[config.mk]
export PLATFORM = asap7
export DESIGN_NAME = base_im1_decoder
export DESIGN_NICKNAME = d
export VERILOG_FILES = /design/src/rtl/complex_numeral_pkg.sv /design/src/rtl/full_adder.sv /design/src/rtl/horner_step.sv /design/src/rtl/base_im1_decoder.sv
export SDC_FILE = /design/constraint.sdc
export NUM_CORES = 1
export LEC_CHECK = 0
export ABC_AREA = 1
export ABC_CLOCK_PERIOD_IN_PS = 595
export BUFFER_PORTS_ARGS = -buffer_cell BUFx2_ASAP7_75t_R
export CAP_MARGIN = 10
export CORE_MARGIN = 1
export CORE_UTILIZATION = 51
export CORNER = TC
export DETAILED_ROUTE_END_ITERATION = 10
export GPL_TIMING_DRIVEN = 0
export HOLD_SLACK_MARGIN = 12.0
export PLACE_DENSITY = 0.77
export SYNTH_ARGS = -nofsm -noshare
export SYNTH_HDL_FRONTEND = slang
export SYNTH_SLANG_ARGS = --single-unit
[constraint.sdc]
# times in ps, capacitances in fF
create_clock -name clk -period 595 [get_ports clk]
set_clock_uncertainty 20 [all_clocks]
set_input_delay 148.75 -clock clk [delete_from_list [all_inputs] [get_ports clk]]
set_output_delay 148.75 -clock clk [all_outputs]
set_load 3 [all_outputs]
[src/rtl/complex_numeral_pkg.sv]
// Shared types and helpers for the base (i-1) complex-numeral datapath.
package complex_numeral_pkg;

    typedef enum logic {
        ACC  = 1'b0,
        HOLD = 1'b1
    } state_t;

    typedef struct packed {
        longint re;
        longint im;
    } gauss_t;

    // One Horner step z <- z*(i-1) + d at unbounded precision.
    function automatic gauss_t horner_update(input gauss_t z, input logic d);
        gauss_t r;
        r.re = -z.re - z.im + longint'(d);
        r.im = z.re - z.im;
        return r;
    endfunction

    // |z| grows by sqrt(2) per digit, so DIGITS/2 bits plus sign and margin suffice.
    function automatic bit width_ok(input int digits, input int w);
        return w >= digits / 2 + 4;
    endfunction

endpackage

[src/rtl/full_adder.sv]
// One-bit full-adder cell shared by the complex-numeral arithmetic.
module full_adder (
    input  logic a,
    input  logic b,
    input  logic ci,
    output logic s,
    output logic co
);
    assign s  = a ^ b ^ ci;
    assign co = (a & b) | (ci & (a ^ b));
endmodule

[src/rtl/horner_step.sv]
// Combinational base (i-1) Horner update: a' = -a - b + d, b' = a - b.
// BASEIM1_OVF_EN widens the adders by two bits and flags results outside W bits.
module horner_step #(
    parameter int W = 12
) (
    input  logic [W-1:0] a,
    input  logic [W-1:0] b,
    input  logic         d,
    output logic [W-1:0] a_next,
    output logic [W-1:0] b_next
`ifdef BASEIM1_OVF_EN
    ,
    output logic         ovf
`endif
);
`ifdef BASEIM1_OVF_EN
    localparam int XW = W + 2;
`else
    localparam int XW = W;
`endif

    logic [XW-1:0] ax, bx, sum_ab, an, bn, d_ext;
    logic [XW:0]   c_sum, c_an, c_bn;
    logic          unused_carry;

    assign ax    = XW'($signed(a));
    assign bx    = XW'($signed(b));
    assign d_ext = {{(XW-1){1'b0}}, d};

    // -(a+b) + d is computed as ~(a+b) + d + 1, and a - b as a + ~b + 1.
    assign c_sum[0] = 1'b0;
    assign c_an[0]  = 1'b1;
    assign c_bn[0]  = 1'b1;

    for (genvar i = 0; i < XW; i++) begin : g_bit
        full_adder u_sum (.a(ax[i]),      .b(bx[i]),    .ci(c_sum[i]), .s(sum_ab[i]), .co(c_sum[i+1]));
        full_adder u_an  (.a(~sum_ab[i]), .b(d_ext[i]), .ci(c_an[i]),  .s(an[i]),     .co(c_an[i+1]));
        full_adder u_bn  (.a(ax[i]),      .b(~bx[i]),   .ci(c_bn[i]),  .s(bn[i]),     .co(c_bn[i+1]));
    end

    assign unused_carry = c_sum[XW] ^ c_an[XW] ^ c_bn[XW];

    assign a_next = an[W-1:0];
    assign b_next = bn[W-1:0];

`ifdef BASEIM1_OVF_EN
    // In range only when the top three bits are a pure sign extension.
    assign ovf = !((&an[XW-1:W-1]) || !(|an[XW-1:W-1]))
              || !((&bn[XW-1:W-1]) || !(|bn[XW-1:W-1]));
`endif
endmodule

[src/rtl/base_im1_decoder.sv]
// Bit-serial base (i-1) numeral decoder, MSD first, Horner accumulation.
// Optional BASEIM1_OVF_EN adds a sticky accumulator overflow flag.
module base_im1_decoder
    import complex_numeral_pkg::*;
#(
    parameter int DIGITS = 16,
    parameter int W      = 12
) (
    input  logic                         clk,
    input  logic                         rst,
    input  logic                         in_valid,
    output logic                         in_ready,
    input  logic                         in_digit,
    input  logic                         in_last,
    output logic                         out_valid,
    input  logic                         out_ready,
    output logic [W-1:0]                 out_re,
    output logic [W-1:0]                 out_im,
    output logic [$clog2(DIGITS+1)-1:0]  out_ndig,
    output logic                         out_trunc,
    output logic                         ovf
);
    localparam int NW = $clog2(DIGITS + 1);

    state_t        state;
    logic [W-1:0]  acc_a, acc_b, nxt_a, nxt_b;
    logic [NW-1:0] ndig;
    logic          trunc;
    logic          accept, at_max;

`ifdef BASEIM1_OVF_EN
    logic step_ovf;
    logic ovf_r;
`endif

    horner_step #(.W(W)) u_step (
        .a      (acc_a),
        .b      (acc_b),
        .d      (in_digit),
        .a_next (nxt_a),
        .b_next (nxt_b)
`ifdef BASEIM1_OVF_EN
        ,
        .ovf    (step_ovf)
`endif
    );

    assign accept = in_valid && (state == ACC);
    assign at_max = (ndig == NW'(DIGITS - 1));

    always_ff @(posedge clk or posedge rst) begin
        if (rst) begin
            state <= ACC;
            acc_a <= '0;
            acc_b <= '0;
            ndig  <= '0;
            trunc <= 1'b0;
        end else begin
            case (state)
                ACC: if (accept) begin
                    acc_a <= nxt_a;
                    acc_b <= nxt_b;
                    ndig  <= ndig + 1'b1;
                    if (in_last || at_max) begin
                        state <= HOLD;
                        trunc <= at_max && !in_last;
                    end
                end
                HOLD: if (out_ready) begin
                    state <= ACC;
                    acc_a <= '0;
                    acc_b <= '0;
                    ndig  <= '0;
                    trunc <= 1'b0;
                end
                default: state <= ACC;
            endcase
        end
    end

`ifdef BASEIM1_OVF_EN
    always_ff @(posedge clk or posedge rst) begin
        if (rst)
            ovf_r <= 1'b0;
        else if (state == HOLD && out_ready)
            ovf_r <= 1'b0;
        else if (accept && step_ovf)
            ovf_r <= 1'b1;
    end
    assign ovf = ovf_r;
`else
    assign ovf = 1'b0;
`endif

    // Handshake flags derive from the registered state only.
    assign in_ready  = (state == ACC);
    assign out_valid = (state == HOLD);
    assign out_re    = acc_a;
    assign out_im    = acc_b;
    assign out_ndig  = ndig;
    assign out_trunc = trunc;
endmodule

## Word-level counts from Yosys, hierarchy flattened

Cells that the tools add are included.

- Add/sub/neg operators: 1
- Equality and inequality tests: 4
- Multiplexer cells: 16
- Bitwise gates (word level): 160
- Reductions and logical operators: 6

Operators with widths:

| cell | count |
|---|---|
| 1-bit XOR | 58 |
| 1-bit AND | 53 |
| 12-bit case mux with 2 select lines | 2 |
| 12-bit two-way mux | 3 |
| 1-bit NOT | 27 |
| 1-bit bitwise OR | 22 |
| 5-bit two-way mux | 2 |
| 5-bit case mux with 2 select lines | 1 |
| 1-bit two-way mux | 6 |
| 5-bit by 1-bit adder with 5-bit output, second input constant | 1 |
| 5-bit by 4-bit equality test with 1-bit output, second input constant | 1 |
| 2-bit by 1-bit != test with 1-bit output, second input constant | 2 |
| 1-bit case mux with 2 select lines | 2 |
| 3-bit AND reduction | 1 |
| 1-bit logical AND | 2 |
| 2-bit != test, second input constant | 1 |
| 2-bit AND reduction | 1 |
| 1-bit zero test | 1 |
| 1-bit logical OR | 1 |

- Register bits: 31
- Input port bits: 6
- Output and inout port bits: 33
- Word-level logic and storage cells: 192

## Depth between registers and ports, before layout

Gate-level depths: netlist of the first run.

- Depth after elaboration: 26
- Depth in mapped cells: 23
- Depth with buffers taken out: 23

## Modules after synthesis

A second synthesis of the first run with hierarchy kept.

- Cells, all modules: 258
- Area, all modules: 34.846 um^2

By module, submodules not included:

| module | instances | cells an instance | area each (um^2) | sequential area each (um^2) |
|---|---|---|---|---|
| base_im1_decoder | 1 | 124 | 20.412 | 11.751 |
| full_adder | 36 | 3 | 0.350 | 0.000 |
| horner_step | 1 | 26 | 1.837 | 0.000 |

## Worst setup path after synthesis of the first run

No wires, ideal clock.

- Path kind: register to register
- Start point: register acc_b[0], in the netlist out_im[0]
- End point: register acc_a[11], in the netlist out_re[11]
- Library setup time: 23.1 ps
- Arrival: 573.6 ps
- Data required time: 551.9 ps
- Slack: -21.7 ps
- Cell stages (with the launch flop): 24
- Path buffers: 0
- Clock period less this slack: 616.7 ps
- Cells stage by stage: DFFASRHQNx1 -> INVx1 -> NAND2x1 -> FAx1 -> INVx1 -> FAx1 -> INVx1 -> FAx1 -> INVx1 -> FAx1 -> FAx1 -> FAx1 -> INVx1 -> FAx1 -> INVx1 -> FAx1 -> INVx1 -> FAx1 -> INVx1 -> FAx1 -> INVx1 -> NAND3x2 -> AND2x2 -> OAI21x1

- Longest elaborated chain between the ends: 26
- Elaborated cells between the ends (all ways): 61
- Those cells by class: mux (2); bitwise (59)

Ends and longest elaborated chain:

| what | RTL line | text |
|---|---|---|
| from (decl) | base_im1_decoder.sv:26 | `logic [W-1:0] acc_a, acc_b, nxt_a, nxt_b;` |
| from (signal assigned) | base_im1_decoder.sv:62 | `acc_b <= nxt_b;` |
| 1-bit AND (2 in a row) | full_adder.sv:10 | `assign co = (a & b) \| (ci & (a ^ b));` |
| 1-bit bitwise OR | full_adder.sv:10 |  |
| 1-bit AND | full_adder.sv:10 |  |
| 1-bit bitwise OR | full_adder.sv:10 |  |
| 1-bit AND | full_adder.sv:10 |  |
| 1-bit bitwise OR | full_adder.sv:10 |  |
| 1-bit AND | full_adder.sv:10 |  |
| 1-bit bitwise OR | full_adder.sv:10 |  |
| (+9 left out) | - |  |
| 1-bit bitwise OR | full_adder.sv:10 |  |
| 1-bit AND | full_adder.sv:10 |  |
| 1-bit bitwise OR | full_adder.sv:10 |  |
| 1-bit XOR | full_adder.sv:9 | `assign s = a ^ b ^ ci;` |
| 1-bit NOT | horner_step.sv:37 | `full_adder u_an (.a(~sum_ab[i]), .b(d_ext[i]), .ci(c_an[i]), .s(an[i]), .co(c_an[i+1]));` |
| 1-bit XOR (*) | full_adder.sv:9 |  |
| 12-bit two-way mux (*) | base_im1_decoder.sv:60 | `ACC: if (accept) begin` |
| 12-bit case mux with 2 select lines (*) | base_im1_decoder.sv:59 | `case (state)` |
| to (signal assigned) | base_im1_decoder.sv:61 | `acc_a <= nxt_a;` |
| to (decl) | base_im1_decoder.sv:26 |  |

Mark *: on every way between the ends. The rest lies on a longest branch, timed or not. The select of a mux whose other input is x is not followed.
A chain may end at the register's enable or synchronous reset.

## Final worst setup path of the first run

Ends and elaborated chain as after synthesis.

==> metrics.md, run 1 <==
| Metric | Value |
|---|---|
| Hold WC Path Type | register to register |
| DRT antenna net count | 0 |
| R2R Setup Slk | -36 ps |
| WL M3 | 266 µm |
| Number of iterations in the first detailed-routing pass | 3 |
| Switching power | 270 µW |
| # Max-Cap Violations | 0 |
| WL M4 | 51 µm |
| Simple-gate portion of the synthesized area | 0.139 |
| Final Max Tran Viols | 0 |
| GR Util All Layers | 0.0736 |
| Root buf cell | BUFx2 |
| Cell Chain, Critical Path | INVx2 > NAND2x1 > FAx1 > INVx1 > FAx1 > INVx1 > FAx1 > INVx1 > FAx1 > FAx1 > FAx1 > INVx1 > FAx1 > INVx1 > FAx1 > INVx1 > FAx1 > INVx1 > FAx1 > INVx1 > NAND3x2 > AND2x2 > OAI21x1 |
| Leak | 0.0217 µW |
| Total chip power | 568 µW |
| Outcome | finished with violations |
| Crit path from | out_im[0]$_DFFE_PP0P_ |
| Clock power share | 0.091 |
| Synth warnings | 1 |
| Reg2reg start | out_im[0]$_DFFE_PP0P_ |
| Critical path class | register to register |
| First-pass GRT wire length | 860 µm |
| R2r worst-path depth | 23 |
| Failing checks | setup timing |
| Switching part of the total power | 0.476 |
| Post-layout minimum cycle time | 631 ps |
| Worst setup path endpoint | out_re[11]$_DFFE_PP0P_ |
| Antenna Cells | 0 |
| Worst Hold Path Cells | 1 |
| Register bit total from synthesis | 31 |
| Post-detail-place hpwl | 410 µm |
| RSZ-0062 raised after global routing | yes |
| Hold Violations, Final | 0 |
| Peak Freq | 1580 MHz |
| Synth Area per Inst | 0.137 µm² |
| Area growth syn-to-layout | 24.0% |
| Top Layer Used | M5 |
| Worst EP required | 609 ps |
| M2 wire length | 177 µm |
| Vias in the first global route | 1943 |
| Hold_buf cts | 0 |
| Compound-Gate Fraction of Synth Area | 0.144 |
| Number of port buffers | 37 |
| Syn Inst Count | 219 |
| Routed WL per cell | 1.45 µm |
| Asr flop ratio synth | 1.00 |
| CTS max path bufs | 2 |
| PD cells | 15300 nW/µm² |
| Routability congestion estimate | 0.547 |
| Top FF cell, synth | DFFASRHQNx1 |
| Die Width | 9.67 µm |
| Slowest stage cell, crit path | DFFASRHQNx1 |
| Num ports | 39 |
| Final WL | 513 µm |
| Final hold slack | 43.7 ps |
| Xor and xnor area share after synthesis | 0.0272 |
| Int Power | 298 µW |
| Cell area after placement | 35.6 µm² |
| Comb power frac | 0.682 |
| Starting DRT DRC Count | 56 |
| Placed Cells | 342 |
| Adder-cell share of the synthesized area | 0.136 |
| Via count | 2010 |
| Worst-Skew Late Latency | 51 ps |
| Least-Margin Pin Slew | 263 ps |
| Netlist Area Pre-Place | 30.0 µm² |
| Die Ht | 9.67 µm |
| Share of cells above drive strength 1 | 0.334 |
| Initial Util | 0.521 |
| Nets | 324 |
| Die Area | 93.5 µm² |
| Clock sinks | 31 |
| Largest net degree at the start of global routing | 32 |
| Sequential area share after synthesis | 0.392 |
| Final WS setup | -36.2 ps |
| CP dominant cell by count | FAx1 |
| Total grt overflow | 0 |
| CP peak stage delay | 71 ps |
| Crit start category | register |
| Drt via density | 5.66 |
| Max FO, Critical Path | 3 |
| DRC violations left | 0 |
| H-tree levels | 2 |
| R2r endpoint | out_re[11]$_DFFE_PP0P_ |
| Post-Layout Cell Count | 355 |
| Final period util | 1.06 |
| CTS clk-pin slew, worst paths | 32 ps |
| Count of cell types in the netlist | 28 |
| Setup violators final | 3 |
| TritonCTS Buffers | 5 |
| Crit path capture type | register |
| Reg power frac | 0.228 |
| Largest family of logic cells by synthesized area | buffers and inverters |
| CTS tree | done |
| Core area | 57.6 µm² |
| Final instance area | 37.2 µm² |
| Relative slew margins | 0.179 |
| Row Count | 28 |
| Arrival time worst endpoint | 645 ps |
| VDD IR-drop max | 0.00291 V |
## cell type report
class / count / area (µm²)
fillers: 372 / 20.4
multi-input cells: 97 / 13.5
flip-flops and latches: 31 / 11.8
repair buffers: 42 / 3.19
inverters: 60 / 2.68
plain buffers: 29 / 2.11
well taps: 56 / 1.63
tie cells: 32 / 1.40
clock buffers: 8 / 0.977
## flip-flops by register name, summed over array words and instances, names as in the netlist
register,cells
out_re,12
out_ndig,5
out_trunc,1
out_im,12
out_valid,1
## logic make-up after synthesis
family                     count (synthesis)
AOI/OAI and AO/OA                         36
adders and majority gates                 20
xor gates and xnor gates                   5
DFF                                       31
and+or+nand+nor                           36
other                                      2
buffers and inverters                     89
## what timing repair did
item,4_1_cts,5_1_grt
setup buffers,3,2
setup endpoints to repair,5,6
resized for setup,2,2
pin swaps,5,1
endpoints found under the hold margin,0,0
## stage by stage
stage | util | setup WS, ps | TNS [ps]
after floorplan | - | -21.6 | -36.9
after global placement | 0.619 | -54.0 | -126
after detailed placement | 0.619 | -54.8 | -138
after CTS | 0.641 | -37.9 | -91.8
after global routing | 0.646 | -76.2 | -218
final | 0.646 | -36.2 | -79.2
## layout by cell type (no fill, tap or decap)
cell type and count:
TIELOx1 1, AND2x2 4, INVx1 56, XOR2x2 3, XOR2x1 1, BUFx6f 1
NOR3x1 1, NOR2x2 2, AO32x1 8, FAx1 20, BUFx2 71, OAI21x1 3
NOR2x1 4, AO22x1 13, OA21x2 3, AOI21x1 2, NAND2x1 17, OAI22x1 2
AO21x1 4, AO221x1 1, XNOR2x2 1, NOR3x2 1, NAND3x2 3, INVx2 4
NAND3x1 1, OR3x1 2, BUFx3 4, AND4x1 1, DFFASRHQNx1 31, BUFx10 3
TIEHIx1 31
## cell usage after synthesis (2+ instances only)
cell type,n,area share
AND2x2,4,0.012
AO21x1,4,0.012
AO22x1,13,0.057
AO32x1,8,0.031
AOI21x1,2,0.0078
BUFx2,29,0.070
DFFASRHQNx1,31,0.39
FAx1,20,0.14
INVx1,58,0.085
INVx2,2,0.0039
NAND2x1,17,0.050
NAND3x2,3,0.029
NOR2x1,5,0.015
OA21x2,3,0.010
OAI21x1,3,0.012
OAI22x1,2,0.0097
OR3x1,2,0.0058
XOR2x2,3,0.016
## metal layers
layer  vias to the layer above  track usage
M7                           -            0
M6                           0            0
M2                        1156        0.157
M5                           0       0.0208
M4                          20       0.0308
M3                         110        0.151
M1                         724            -
## how the worst min path moves through the flow
stage	end	slack (ps)	from
2_1_floorplan	out_ndig[0]$_DFFE_PP0P_	42	out_ndig[0]$_DFFE_PP0P_
3_3_place_gp	out_ndig[0]$_DFFE_PP0P_	44	out_ndig[0]$_DFFE_PP0P_
3_5_place_dp	out_ndig[0]$_DFFE_PP0P_	44	out_ndig[0]$_DFFE_PP0P_
4_1_cts	out_ndig[0]$_DFFE_PP0P_	43	out_ndig[0]$_DFFE_PP0P_
5_1_grt	out_ndig[0]$_DFFE_PP0P_	46	out_ndig[0]$_DFFE_PP0P_
6_report	out_ndig[0]$_DFFE_PP0P_	44	out_ndig[0]$_DFFE_PP0P_
## power by group through the flow
stage                     clock network [µW]  registers [µW]  logic (µW)
after floorplan                            0             130         318
after global placement                     0             132         365
final                                   51.5             129         387
after detailed placement                   0             133         371
after CTS                               52.0             130         378
after global routing                    53.4             132         407
## critical path, delay by kind of cell, from the launching register on
kind,cells,cell delay [ps]
compound gates,1,11
fa+ha+maj,10,283
buf+inv,9,173
flops,1,71
simple gates,3,53
Power figures use the tool's default switching activity.
==> run 2: changes to the inputs <==
- ABC_AREA: 1 -> 0
==> metrics.md, run 2 <==
| Metric | Value |
|---|---|
| Setup violators final | 3 |
| Xor and xnor area share after synthesis | 0.0652 |
| Largest net degree at the start of global routing | 32 |
| Root buf cell | BUFx2 |
| Sequential area share after synthesis | 0.395 |
| Cell Chain, Critical Path | OR2x2 > FAx1 > INVx1 > FAx1 > INVx1 > FAx1 > INVx1 > FAx1 > FAx1 > FAx1 > INVx1 > FAx1 > INVx1 > FAx1 > INVx1 > FAx1 > INVx1 > FAx1 > OR4x1 > OR3x1 > AND3x1 > OR3x1 |
| Routed WL per cell | 1.56 µm |
| Hold Path Sink | out_im[5]$_DFFE_PP0P_ |
| Critical path class | register to register |
| Ranking of synthesized cells by area | DFFASRHQNx1 40%, FAx1 14%, BUFx2 7.8% |
| Die Ht | 9.64 µm |
| Nets | 325 |
| R2r endpoint | out_re[11]$_DFFE_PP0P_ |
| Yosys top cell area share | 0.395 |
| Hold_buf cts | 0 |
| Outcome | finished with violations |
| Asr flop ratio synth | 1.00 |
| Worst-Skew Late Latency | 49 ps |
| Fillers | 316 |
| Commonest non-fill, non-tap cells in the layout | 74 x BUFx2, 50 x INVx1, 31 x DFFASRHQNx1, 31 x TIEHIx1, 20 x FAx1 |
| R2r worst-path depth | 22 |
| CTS clk-pin slew, worst paths | 27 ps |
| Die Area | 92.9 µm² |
| Area growth syn-to-layout | 22.6% |
| Core area | 55.1 µm² |
| Num ports | 39 |
| Syn Inst Count | 218 |
| Initial Util | 0.540 |
| Post-Layout Cell Count | 352 |
| Top cells by count, synth | 51 x INVx1, 32 x BUFx2, 31 x DFFASRHQNx1 |
| Routability congestion estimate | 0.531 |
| Share of cells above drive strength 1 | 0.349 |
| Via count | 2126 |
| First-pass GRT wire length | 898 µm |
| Cell area after placement | 35.3 µm² |
| Count of cell types in the netlist | 27 |
| CP peak stage delay | 65 ps |
| Antenna Cells | 0 |
| Compound-Gate Fraction of Synth Area | 0.147 |
| Post-layout minimum cycle time | 657 ps |
| Hold WC Path Type | register to register |
| Total grt overflow | 0 |
| Adder-cell share of the synthesized area | 0.137 |
| Final period util | 1.10 |
| Total chip power | 557 µW |
| Top-count cell post-synth | INVx1 |
| CP dominant cell by count | FAx1 |
| # Max-Cap Violations | 0 |
| Netlist Area Pre-Place | 29.7 µm² |
| Final Max Tran Viols | 0 |
| Commonest non-fill, non-tap cell in the layout | BUFx2 |
| Least-Margin Pin Slew | 279 ps |
| Starting DRT DRC Count | 36 |
| Crit path capture type | register |
| Row Count | 27 |
| Die Width | 9.64 µm |
| Slowest stage cell, crit path | DFFASRHQNx1 |
| VDD IR-drop max | 0.00348 V |
| Number of port buffers | 36 |
| Post-detail-place hpwl | 415 µm |
| Failing checks | setup timing |
| Max FO, Critical Path | 2 |
| H-tree levels | 2 |
| Largest family of logic cells by synthesized area | buffers and inverters |
| Worst EP required | 623 ps |
| Final hold slack | 49.6 ps |
| Synth warnings | 1 |
| Sequential standard cell area | 11.8 µm² |
| Relative slew margins | 0.129 |
| Vias in the first global route | 2030 |
| CTS tree | done |
| Final WS setup | -62.4 ps |
| TritonCTS Buffers | 5 |
| Top FF cell, synth | DFFASRHQNx1 |
| Drt via density | 6.04 |
| Reg2reg start | out_re[0]$_DFFE_PP0P_ |
| Hold path startpoint | out_im[5]$_DFFE_PP0P_ |
| Final WL | 548 µm |
| Hold Violations, Final | 0 |
| CTS max path bufs | 2 |
| Crit start category | register |
| Register bit total from synthesis | 31 |
| Leak | 0.0214 µW |
| Peak Freq | 1520 MHz |
| Arrival time worst endpoint | 686 ps |
| PD cells | 15300 nW/µm² |
| Worst Hold Path Cells | 1 |
| Multi-input logic area | 13.4 µm² |
| Placed Cells | 338 |
| Number of iterations in the first detailed-routing pass | 4 |
| DRC violations left | 0 |
| Simple-gate portion of the synthesized area | 0.0990 |
| Yosys top cell by area | DFFASRHQNx1 |
| Synth Area per Inst | 0.136 µm² |
| GR Util All Layers | 0.0780 |
| Clock sinks | 31 |
| DRT antenna net count | 0 |
| RSZ-0062 raised after global routing | yes |
| Final instance area | 36.5 µm² |
| R2R Setup Slk | -62 ps |
## run 2: cell types whose count changed in the layout (fill, tap and decap cells not counted), sizes merged, moves of 3 or more
cell / previous run / this run
AND3: 0 / 3
OR4: 0 / 4
OR3: 2 / 5
AO32: 8 / 19
NAND3: 4 / 0
XNOR2: 1 / 9
INV: 60 / 51
AO22: 13 / 0
BUF: 79 / 82
NAND2: 17 / 4
AO21: 4 / 8
OR5: 0 / 3
## run 2: worst max-delay path by stage
stage               slack (ps)                  start                     end  cells after the start
finish                     -62  out_re[0]$_DFFE_PP0P_  out_re[11]$_DFFE_PP0P_                     22
global route              -100  out_re[0]$_DFFE_PP0P_  out_re[11]$_DFFE_PP0P_                     22
CTS                        -69  out_re[0]$_DFFE_PP0P_  out_re[11]$_DFFE_PP0P_                     22
detailed placement         -92  out_im[0]$_DFFE_PP0P_  out_re[11]$_DFFE_PP0P_                     22
global placement           -87  out_im[0]$_DFFE_PP0P_  out_re[11]$_DFFE_PP0P_                     22
floorplan                  -54  out_im[0]$_DFFE_PP0P_  out_re[11]$_DFFE_PP0P_                     22
## run 2: cells by family after synthesis
kind of cell               after synthesis
AOI/OAI and AO/OA                       39
xor gates and xnor gates                12
adders and majority gates               20
buffers and inverters                   83
DFF                                     31
other                                    2
and+or+nand+nor                         31
## run 2: worst max-delay path: cells and delay by family (launching register included)
kind | cells | cell delay (ps)
and+or+nand+nor | 5 | 154
buffers and inverters | 7 | 130
DFF | 1 | 65
adders and majority gates | 10 | 285
## run 2: report_power, final
part	switching, µW	total [µW]	leakage [µW]	internal (µW)
sequential	34.0	131	0.00515	97.0
clock	19.2	29.4	0.000409	10.3
combinational	196	397	0.0158	200
total	249	557	0.0214	308
## run 2: layer usage
| layer | wire length [µm] | share of wire | vias to the layer above | global-route usage |
|---|---|---|---|---|
| M6 | 0 | 0 | 0 | 0 |
| M7 | 0 | 0 | - | 0 |
| M1 | - | - | 765 | - |
| M5 | 21 | 0.038 | 0 | 0.0246 |
| M4 | 61 | 0.11 | 29 | 0.0304 |
| M3 | 280 | 0.51 | 158 | 0.162 |
| M2 | 185 | 0.34 | 1174 | 0.163 |
## run 2: repair_timing
action	CTS	global route
cloned	0	0
gates resized for setup	2	0
pin swaps	5	1
setup buffers	6	2
setup endpoints to repair	4	5
## run 2: area by class of cell
type	count	area share
multi-input combinational	102	0.367
sequential	31	0.322
timing repair buffer	44	0.0912
buffer	32	0.0640
inverter	51	0.0616
tap	54	0.0432
tie	32	0.0384
clock buffer	6	0.0120
## run 2: metrics by stage
step | util | TNS (ps) | setup WS, ps
3_3_place_gp | 0.640 | -204 | -87.4
5_1_grt | 0.662 | -283 | -100
6_report | 0.662 | -130 | -62.4
4_1_cts | 0.658 | -151 | -68.9
2_1_floorplan | - | -76.9 | -54.4
3_5_place_dp | 0.640 | -223 | -91.6
==> run 3: changes to the inputs <==
- ABC_CLOCK_PERIOD_IN_PS: 595 -> 665
- CORE_UTILIZATION: 51 -> 57
- PLACE_DENSITY: 0.77 -> 0.82
- clock period: 595 -> 665 ps (I/O delays scaled with it)
==> metrics.md, run 3 (synthesis results as in run 2) <==
| Metric | Value |
|---|---|
| PostCTS Resize Cnt | 0 |
| Arrival time worst endpoint | 699 ps |
| Final Max Tran Viols | 0 |
| GR Util All Layers | 0.0825 |
| Max FO, Critical Path | 2 |
| Post-Layout Cell Count | 347 |
| Peak Freq | 1490 MHz |
| Starting DRT DRC Count | 75 |
| Hold WC Path Type | register to register |
| Clock sinks | 31 |
| Worst Hold Path Cells | 1 |
| Commonest non-fill, non-tap cells in the layout | 74 x BUFx2, 51 x INVx1, 31 x DFFASRHQNx1, 31 x TIEHIx1, 20 x FAx1 |
| First-pass GRT wire length | 907 µm |
| M2 wire length | 176 µm |
| VDD IR-drop max | 0.00238 V |
| Hold_buf cts | 0 |
| DRT antenna net count | 0 |
| Area growth syn-to-layout | 21.9% |
| Final period util | 1.01 |
| RSZ-0062 raised after global routing | yes |
| Util after Layout | 0.719 |
| Setup violators final | 1 |
| Relative slew margins | 0.175 |
| Core area | 50.4 µm² |
| TritonCTS Buffers | 5 |
| Num ports | 39 |
| Reg2reg start | out_im[0]$_DFFE_PP0P_ |
| CTS clk-pin slew, worst paths | 28 ps |
| Row Count | 26 |
| Final WS setup | -7.19 ps |
| Routed WL per cell | 1.55 µm |
| Die Width | 9.22 µm |
| WL M3 | 273 µm |
| Hold Violations, Final | 0 |
| Via count | 2100 |
| Crit path capture type | register |
| Final WL | 538 µm |
| R2r worst-path depth | 22 |
| R2r endpoint | out_re[11]$_DFFE_PP0P_ |
| Cell area after placement | 35.2 µm² |
| Total grt overflow | 0 |
| Setup TNS Final | -7.19 ps |
| Number of iterations in the first detailed-routing pass | 4 |
| Largest net degree at the start of global routing | 32 |
| Leak | 0.0211 µW |
| # Max-Cap Violations | 0 |
| R2R Setup Slk | -7 ps |
| Die Area | 85.1 µm² |
| H-tree levels | 2 |
| CTS max path bufs | 2 |
| Antenna Cells | 0 |
| Worst EP required | 692 ps |
| Top Layer Used | M5 |
| Routability congestion estimate | 0.525 |
| Failing checks | setup timing |
| WL M4 | 69 µm |
| DRC violations left | 0 |
| Worst-Skew Late Latency | 51 ps |
| CTS tree | done |
| Placed Cells | 336 |
| Least-Margin Pin Slew | 264 ps |
| Final instance area | 36.2 µm² |
| Root buf cell | BUFx2 |
| Post-detail-place hpwl | 400 µm |
| Die Ht | 9.22 µm |
| Commonest non-fill, non-tap cell in the layout | BUFx2 |
| Drt via density | 6.05 |
| Number of port buffers | 36 |
| Hold path startpoint | out_im[5]$_DFFE_PP0P_ |
| Post-layout minimum cycle time | 672 ps |
| Outcome | finished with violations |
| PD cells | 13700 nW/µm² |
| Critical path class | register to register |
| Final hold slack | 49.9 ps |
| Crit start category | register |
| Nets | 320 |
| Share of cells above drive strength 1 | 0.339 |
| Hold Path Sink | out_im[5]$_DFFE_PP0P_ |
| Initial Util | 0.590 |
| Vias in the first global route | 2032 |
[run 3: cell types whose count changed in the layout (fill, tap and decap cells not counted), sizes merged]
cell  change
BUF       -3
[run 3: cell type report]
class	instances	area, µm²
buffer	32	2.33
tap	52	1.52
inverter	51	2.23
clock buffer	8	0.787
fill	268	14.2
sequential	31	11.8
multi-input combinational	102	13.3
timing repair buffer	39	2.89
tie	32	1.40
[run 3: worst max-delay path by stage]
| stage | start | end | slack (ps) | cells past startpoint |
|---|---|---|---|---|
| 2_1_floorplan | out_im[0]$_DFFE_PP0P_ | out_re[11]$_DFFE_PP0P_ | 16 | 22 |
| 3_3_place_gp | out_im[0]$_DFFE_PP0P_ | out_re[11]$_DFFE_PP0P_ | -15 | 22 |
| 3_5_place_dp | out_im[0]$_DFFE_PP0P_ | out_re[11]$_DFFE_PP0P_ | -23 | 22 |
| 4_1_cts | out_im[0]$_DFFE_PP0P_ | out_re[11]$_DFFE_PP0P_ | -7 | 22 |
| 5_1_grt | out_im[0]$_DFFE_PP0P_ | out_re[11]$_DFFE_PP0P_ | -34 | 22 |
| 6_report | out_im[0]$_DFFE_PP0P_ | out_re[11]$_DFFE_PP0P_ | -7 | 22 |
[run 3: routing by layer]
metal	vias to the layer above	GRT usage
M1	759	-
M5	0	0.0258
M2	1151	0.178
M4	26	0.0314
M3	164	0.168
M7	-	0
M6	0	0
[run 3: power breakdown]
| part | switching, µW | internal [µW] | leakage [µW] |
|---|---|---|---|
| combinational | 174 | 169 | 0.0151 |
| sequential | 30.5 | 86.8 | 0.00515 |
| clock | 18.0 | 19.1 | 0.000887 |
[run 3: timing repair]
action,CTS,global route
pin swaps,1,0
endpoints found under the setup margin,1,2
setup buffers,3,0
[run 3: critical path, stage by stage (launching register included)]
cell and delay (ps):
DFFASRHQNx1 65, OR2x2 30, FAx1 21, INVx1 19, FAx1 23, INVx1 18
FAx1 23, INVx1 18, FAx1 30, FAx1 34, FAx1 29, INVx1 18
FAx1 23, INVx1 19, FAx1 24, INVx1 19, FAx1 25, INVx1 21
FAx1 60, OR4x1 46, OR3x1 37, AND3x1 21, OR3x1 27
[run 3: metrics by stage]
step	total power (µW)	setup WS, ps
floorplan	403	15.6
global placement	449	-15.4
global route	518	-34.5
detailed placement	453	-22.8
finish	497	-7.19
CTS	497	-7.11
